$ cat src/rtl/div_fl_param.sv
// Fractional link-rate divider: period M, or alternating M/M+1 when N=1, plus AUX_CH
// auxiliary divided clocks. Define DIV_FL_PARAM_RESYNC_EN to add the resync input.
module div_fl_param #(
  parameter int CNT_W  = 10,
  parameter int AUX_CH = 2,
  parameter int AUX_W  = 8
) (
  input  logic                    base_clk,
  input  logic                    rst,
  input  logic                    div_en,
  input  logic [CNT_W-1:0]        M,
  input  logic                    N,
  input  logic [AUX_CH*AUX_W-1:0] aux_div,
`ifdef DIV_FL_PARAM_RESYNC_EN
  input  logic                    resync,
`endif
  output logic                    doub_flc,
  output logic                    flc_tick,
  output logic [AUX_CH-1:0]       aux_clk,
  output logic                    busy,
  output logic [1:0]              dbg_state
);

  typedef enum logic [1:0] {IDLE = 2'd0, RUN = 2'd1, DRAIN = 2'd2} state_t;

  localparam logic [CNT_W:0] ONE = (CNT_W+1)'(1);
  localparam logic [CNT_W:0] TWO = (CNT_W+1)'(2);

  state_t           state, state_nx;
  logic [CNT_W:0]   cnt, cnt_nx, m_eff, period;
  logic [CNT_W-1:0] m_sh;
  logic             n_sh, half, half_nx;
  logic             load, tick, doub_nx, restart, aux_hold;

`ifdef DIV_FL_PARAM_RESYNC_EN
  assign restart = resync && (state != IDLE);
`else
  assign restart = 1'b0;
`endif

  // One extra counter bit keeps M = 2^CNT_W-1 plus the half-step from wrapping.
  always_comb begin
    m_eff  = ({1'b0, m_sh} < TWO) ? TWO : {1'b0, m_sh};
    period = m_eff + {{CNT_W{1'b0}}, n_sh & half};
  end

  // Reset and resync both suppress the tick of the period they abort.
  assign tick      = (state != IDLE) && (cnt == period - ONE) && !restart && !rst;
  assign flc_tick  = tick;
  assign busy      = (state != IDLE);
  assign dbg_state = state;

  always_comb begin
    state_nx = state;
    load     = 1'b0;
    case (state)
      IDLE: begin
        if (div_en) begin
          state_nx = RUN;
          load     = 1'b1;
        end
      end
      RUN:     if (!div_en) state_nx = DRAIN;
      DRAIN: begin
        if (div_en)    state_nx = RUN;
        else if (tick) state_nx = IDLE;
      end
      default: state_nx = IDLE;
    endcase

    cnt_nx = (state == IDLE || tick || restart) ? '0 : cnt + ONE;

    half_nx = half;
    if (state == IDLE || restart) half_nx = 1'b0;
    else if (tick && n_sh)        half_nx = ~half;

    // Waveform lags the counter by one cycle and is dropped as soon as we go idle.
    doub_nx = (state_nx != IDLE) && (cnt >= (period >> 1));
    aux_hold = (state == IDLE) || (state_nx == IDLE);
  end

  always_ff @(posedge base_clk) begin
    if (rst) begin
      state    <= IDLE;
      cnt      <= '0;
      m_sh     <= '0;
      n_sh     <= 1'b0;
      half     <= 1'b0;
      doub_flc <= 1'b0;
    end else begin
      state    <= state_nx;
      cnt      <= cnt_nx;
      half     <= half_nx;
      doub_flc <= doub_nx;
      if (load || tick) begin
        m_sh <= M;
        n_sh <= N;
      end
    end
  end

  for (genvar k = 0; k < AUX_CH; k++) begin : g_aux
    logic [AUX_W-1:0] div_k, acnt;
    logic             clk_k;

    assign div_k      = aux_div[k*AUX_W +: AUX_W];
    assign aux_clk[k] = clk_k;

    // Wrap on >= so a divide value lowered mid-count cannot strand the counter.
    always_ff @(posedge base_clk) begin
      if (rst || aux_hold || div_k == '0) begin
        acnt  <= '0;
        clk_k <= 1'b0;
      end else if (restart) begin
        acnt  <= '0;
      end else if (acnt >= div_k - AUX_W'(1)) begin
        acnt  <= '0;
        clk_k <= ~clk_k;
      end else begin
        acnt  <= acnt + AUX_W'(1);
      end
    end
  end

endmodule

$ cat config.mk
export PLATFORM = asap7
export DESIGN_NAME = div_fl_param
export DESIGN_NICKNAME = d
export VERILOG_FILES = /design/src/rtl/div_fl_param.sv
export SDC_FILE = /design/constraint.sdc
export NUM_CORES = 1
export LEC_CHECK = 0
export ABC_AREA = 0
export BUFFER_PORTS_ARGS = -buffer_cell BUFx2_ASAP7_75t_R
export CORE_ASPECT_RATIO = 1.1
export CORE_UTILIZATION = 55
export CORNER = WC
export CTS_CLUSTER_DIAMETER = 20
export DETAILED_ROUTE_END_ITERATION = 10
export GPL_ROUTABILITY_DRIVEN = 0
export GPL_TIMING_DRIVEN = 0
export PLACE_DENSITY = 0.77
export SETUP_SLACK_MARGIN = 20.0
export SLEW_MARGIN = 20
export SYNTH_ARGS = -nofsm -noshare
export SYNTH_HDL_FRONTEND = slang
export SYNTH_SLANG_ARGS = --single-unit
$ cat constraint.sdc
# times in ps, capacitances in fF
create_clock -name base_clk -period 790 [get_ports base_clk]
set_clock_uncertainty 5 [all_clocks]
set_input_delay 118.5 -clock base_clk [delete_from_list [all_inputs] [get_ports base_clk]]
set_output_delay 118.5 -clock base_clk [all_outputs]
set_load 2 [all_outputs]
Word level (Yosys, flattened, before mapping)

Cells that the tools add are included.

Order comparisons: 4
Mux-type cells: 8
$add $sub $neg: 7
Equality and inequality tests: 3
Bitwise gates (word level): 4
Reduce and logical (&&, ||, !) cells: 21

Operators with widths:

| kind                                                         | count |
|---|---|
| adder 8 x 1 -> 8 bit (second input constant)                 | 2 |
| >= comparator 8 bit                                          | 2 |
| zero test 8 bit                                              | 2 |
| subtractor 8 x 1 -> 8 bit (second input constant)            | 2 |
| adder 10 x 1 -> 11 bit                                       | 1 |
| adder 11 x 1 -> 11 bit (second input constant)               | 1 |
| equality test 11 bit                                         | 1 |
| >= comparator 11 x 10 -> 1 bit                               | 1 |
| subtractor 11 x 1 -> 11 bit (second input constant)          | 1 |
| less-than comparator 10 x 2 -> 1 bit (second input constant) | 1 |
| 2-to-1 mux 10 bit                                            | 1 |
| 2-to-1 mux 2 bit                                             | 4 |
| OR reduction 2 bit                                           | 4 |
| logical OR 1 bit                                             | 6 |
| one-hot mux 2 bit (3 select lines)                           | 1 |
| logical AND 1 bit                                            | 4 |
| zero test 2 bit                                              | 2 |
| nonzero test 2 bit                                           | 2 |
| inverter 1 bit                                               | 3 |
| equality test 2 x 1 -> 1 bit (second input constant)         | 1 |
| equality test 2 bit (second input constant)                  | 1 |
| 2-to-1 mux 1 bit                                             | 2 |
| AND 1 bit                                                    | 1 |
| zero test 1 bit                                              | 1 |

Logic and storage cells: 57
Register bits: 44
Input bits: 30
Output and inout port bits: 7

Depth between registers and ports, before layout

Depth in word-level cells: 15
Mapped depth: 13
Gate-level depth less buffers: 9

Worst setup path after synthesis

OpenSTA, ideal clock, no wires.

Path kind: register to register
Start point: reg n_sh
End point: reg m_sh[2]
Cell stages (with the launch flop): 14
Path slack: 94.7 ps
Library setup time: 26.8 ps
Data arrival time: 663.4 ps
Data required time: 758.2 ps
Period minus slack after synthesis: 695.3 ps
Buffers on the path: 4
Cells stage by stage: DFFHQNx1 BUFx6f OR4x1 BUFx3 OR4x1 XNOR2x1 XOR2x2 XNOR2x1 AND5x2 AOI21x1 BUFx6f NAND2x1 OA211x2 BUFx6f

Cells in the longest elaborated chain, start to end: 7

Ends and longest elaborated chain:

| item                            | line | text |
|---|---|---|
| start: declaration              | 32   | `logic n_sh, half, half_nx;` |
| start signal: assignment        | 87   | `n_sh <= 1'b0;` |
| start signal: assignment        | 97   | `n_sh <= N;` |
| AND 1 bit                       | 44   | `period = m_eff + {{CNT_W{1'b0}}, n_sh & half};` |
| adder 10 x 1 -> 11 bit          | 44   |  |
| subtractor 11 x 1 -> 11 bit     | 48   | `assign tick = (state != IDLE) && (cnt == period - ONE) && !restart && !rst;` |
| equality test 11 bit            | 48   |  |
| logical AND 1 bit (2 in series) | 48   |  |
| logical OR 1 bit                | 95   | `if (load \|\| tick) begin` |
| end signal: assignment          | 86   | `m_sh <= '0;` |
| end signal: assignment          | 96   | `m_sh <= M;` |
| end: declaration                | 31   | `logic [CNT_W-1:0] m_sh;` |

Every way passes these cells.
A chain may end at the register's enable or synchronous reset.

Final worst setup path

Start point: reg n_sh
End point: out flc_tick

Cells in the longest elaborated chain, start to end: 6

Ends and longest elaborated chain:

| item                            | line | text |
|---|---|---|
| AND 1 bit                       | 44   |  |
| adder 10 x 1 -> 11 bit          | 44   |  |
| subtractor 11 x 1 -> 11 bit     | 48   |  |
| equality test 11 bit            | 48   |  |
| logical AND 1 bit (2 in series) | 48   |  |
| end: declaration                | 18   | `output logic flc_tick,` |

Every way passes these cells.

==> results.sh <==
export IMPL_synth_seq_cells=44
export IMPL_ys_async_sr_fraction_pct=0
export IMPL_hold_path_depth=2
export IMPL_fin_nets=461
export IMPL_status="finished, final reports clean"
export IMPL_ys_types=38
export IMPL_cp_data_arrival_time_ps=629
export IMPL_slew_headroom_pct=68.2
export IMPL_dp_hpwl_um=602
export IMPL_avgSynthCellArea_sq_um=0.128
export IMPL_core_sq_um=86.1
export IMPL_die_area_sq_um=129
export IMPL_grt_m3_usage_pct=16.0
export IMPL_die_h_um=11.8
export IMPL_critPathMaxFanout=4
export IMPL_yosysSeqAreaShare_pct=26.7
export IMPL_max_vdd_ir_drop_uv=895
export IMPL_cp_data_required_time_ps=667
export IMPL_setup_viol=0
export IMPL_grt_setup_unrepaired="true"
export IMPL_h_tree_depth=2
export IMPL_wl_per_cell_um=1.52
export IMPL_clk_latency_ps=85
export IMPL_min_period_ps=753
export IMPL_dp_cells=484
export IMPL_grt_busiest_layer="M3"
export IMPL_worst_slew_pin_slew_ps=102
export IMPL_crit_path_start_kind="flop"
export IMPL_grt_pass1_vias=3272
export IMPL_yosysWarnings=1
export IMPL_hold_viol_final=0
export IMPL_cts_sinks=44
export IMPL_vias=3399
export IMPL_r2r_cells=14
export IMPL_fin_cells=504
export IMPL_maxCapViolations=0
export IMPL_initial_core_util_pct=55.9
export IMPL_powerDensity_mw_per_mm2=2300
export IMPL_mappedNetlistArea_sq_um=48.1
export IMPL_cts_clk_slew_worst_paths_ps=65
export IMPL_holdCritPathClass="primary input to flop"
export IMPL_grt_pass1_wl_um=1300
export IMPL_p_leak_nw=707
export IMPL_cts_tree="built"
export IMPL_drive_above_1_share_pct=45.4
export IMPL_num_rows=36
export IMPL_first_pass_iters=4
export IMPL_synthCells=376
export IMPL_overflow=0
export IMPL_synth_top_area_share_pct=26.7
export IMPL_slew_viol_final=0
export IMPL_drt_initial_drc_count=34
export IMPL_synth_net_count=406
export IMPL_n_fill_cell=471
export IMPL_portBuffers=36
export IMPL_p_total_mw=0.126
export IMPL_num_antenna_cells=0
export IMPL_postCtsHoldBufs=0
export IMPL_viasPerCell=6.74
export IMPL_grt_use_total_pct=7.37
export IMPL_path_class="flop to primary output"
export IMPL_grt_max_degree=15
export IMPL_routed_wl_um=768
export IMPL_ys_flop_type="DFFHQNx1"
export IMPL_die_w_um=10.9
export IMPL_cts_root_buffer="BUFx2"
export IMPL_drc=0
export IMPL_cts_inserted_buffers=5
export IMPL_yosys_area_top_type="DFFHQNx1"
export IMPL_io_pins=37
export IMPL_fin_tns_setup_ps=0
export IMPL_use_m2_pct=15.4
export IMPL_syn2layout_area_growth_pct=14.1
export IMPL_grt_use_m4_pct=1.87
export IMPL_critPathCaptureType="primary output"
export IMPL_sequential_cell_area_sq_um=12.8
export IMPL_reg2reg_slack_ps=51
export IMPL_fmax_mhz=1330
export IMPL_postRouteAntennaNets=0
export IMPL_fin_crit_sh_pct=95.3
export IMPL_multi_input_area_sq_um=31.5
export IMPL_synthTopCellsByArea="DFFHQNx1, NAND2x1, AND3x1, XNOR2x2, XOR2x2"
export IMPL_ctsLongestPathBuffers=2
[through the flow]
stage / hold slack (ps) / cell area, sq um / setup slack, ps / util (%)
2_1_floorplan: 94.9 / 48.1 / 94.7 / -
3_3_place_gp: 98.3 / 52.8 / 53.2 / 61.3
3_5_place_dp: 98.2 / 52.8 / 51.5 / 61.3
4_1_cts: 37.1 / 54.3 / 21.0 / 63.1
5_1_grt: 34.2 / 54.9 / 13.0 / 63.7
6_report: 39.7 / 54.9 / 37.3 / 63.7
[cell usage after synthesis (10+ instances only)]
cell type,n
OR4x1,12
OA211x2,18
AND2x2,20
DFFHQNx1,44
AND3x1,32
NAND2x1,33
XOR2x2,16
AO21x1,10
BUFx6f,11
OAI21x1,15
OR3x1,28
INVx1,24
OR2x2,15
OA21x2,18
XNOR2x2,16
[cell usage in the layout (no fill, tap or decap), drive strengths merged]
cell	instances
BUF	80
DFFHQN	44
NAND2	33
AND3	32
OR3	28
INV	25
AND2	20
OA21	18
OA211	18
XNOR2	18
XOR2	16
OAI21	15
OR2	15
OR4	12
AO21	10
NOR2	9
AOI21	6
AOI211	5
NAND3	3
AND4	3
AOI221	3
MAJ	3
AND5	2
AO221	2
AO22	2
OA22	2
OA31	1
OR5	1
NOR3	1
AO222	1
AO32	1
AO211	1
OA222	1
AO31	1
[layout make-up]
type	count	area share (%)
Multi-Input combinational cell	283	57.4
Sequential cell	44	23.4
Timing Repair Buffer	48	6.40
Buffer	25	5.13
Tap cell	72	3.83
Inverter	24	1.91
Clock buffer	7	1.83
Clock inverter	1	0.133
[path summary, 6_finish.rpt]
kind / startpoint / to
setup / recovery: n_sh$_SDFFE_PP0P_ / flc_tick
hold / removal: rst / dbg_state[1]$_SDFF_PP0_
setup reg to reg: n_sh$_SDFFE_PP0P_ / m_sh[8]$_SDFFE_PP0P_
hold reg to reg: g_aux[1].acnt[4]$_SDFF_PP0_ / g_aux[1].acnt[4]$_SDFF_PP0_
[timing repair]
item                       CTS  global route
setup endpoints to repair    1             8
resized for setup            2             1
setup buffers                5             7
pin swaps                    3             3
[worst max-delay path, stage by stage, from the launching register on]
cell      delay [ps]
DFFHQNx1          92
BUFx6f            33
OR4x1             59
BUFx6f            31
OR4x1             77
XNOR2x1           45
XOR2x2            56
XNOR2x1           33
AND5x2            57
AND2x2            33
BUFx3             27
[routing by layer]
| metal | vias up | wire length (um) |
|---|---|---|
| M1 | 1426 | - |
| M2 | 1831 | 305 |
| M3 | 109 | 397 |
| M4 | 33 | 35 |
| M5 | 0 | 29 |
| M6 | 0 | 0 |
| M7 | - | 0 |
[cell families (layout without fill, tap and decap cells)]
logic type                 after synthesis  in the layout  share of synthesized area (%)
buffers and inverters                   49            105                           7.85
AOI/OAI and AO/OA                       87             87                           22.3
and+or+nand+nor                        159            159                           30.9
DFF                                     44             44                           26.7
xor gates and xnor gates                34             34                           11.4
adders and majority gates                3              3                          0.819
[registers in the layout, indices dropped and copies added (netlist names)]
register     flops
cnt             11
dbg_state        2
doub_flc         1
g_aux.acnt      16
g_aux.clk_k      2
half             1
m_sh            10
n_sh             1
[power by group]
| group | leakage, nW | switching [mW] | internal [mW] |
|---|---|---|---|
| clock | 19.9 | 0.0174 | 0.0197 |
| sequential | 115 | 0.00145 | 0.0534 |
| combinational | 572 | 0.0148 | 0.0186 |
Note: power is estimated with default switching activity, not from simulation.
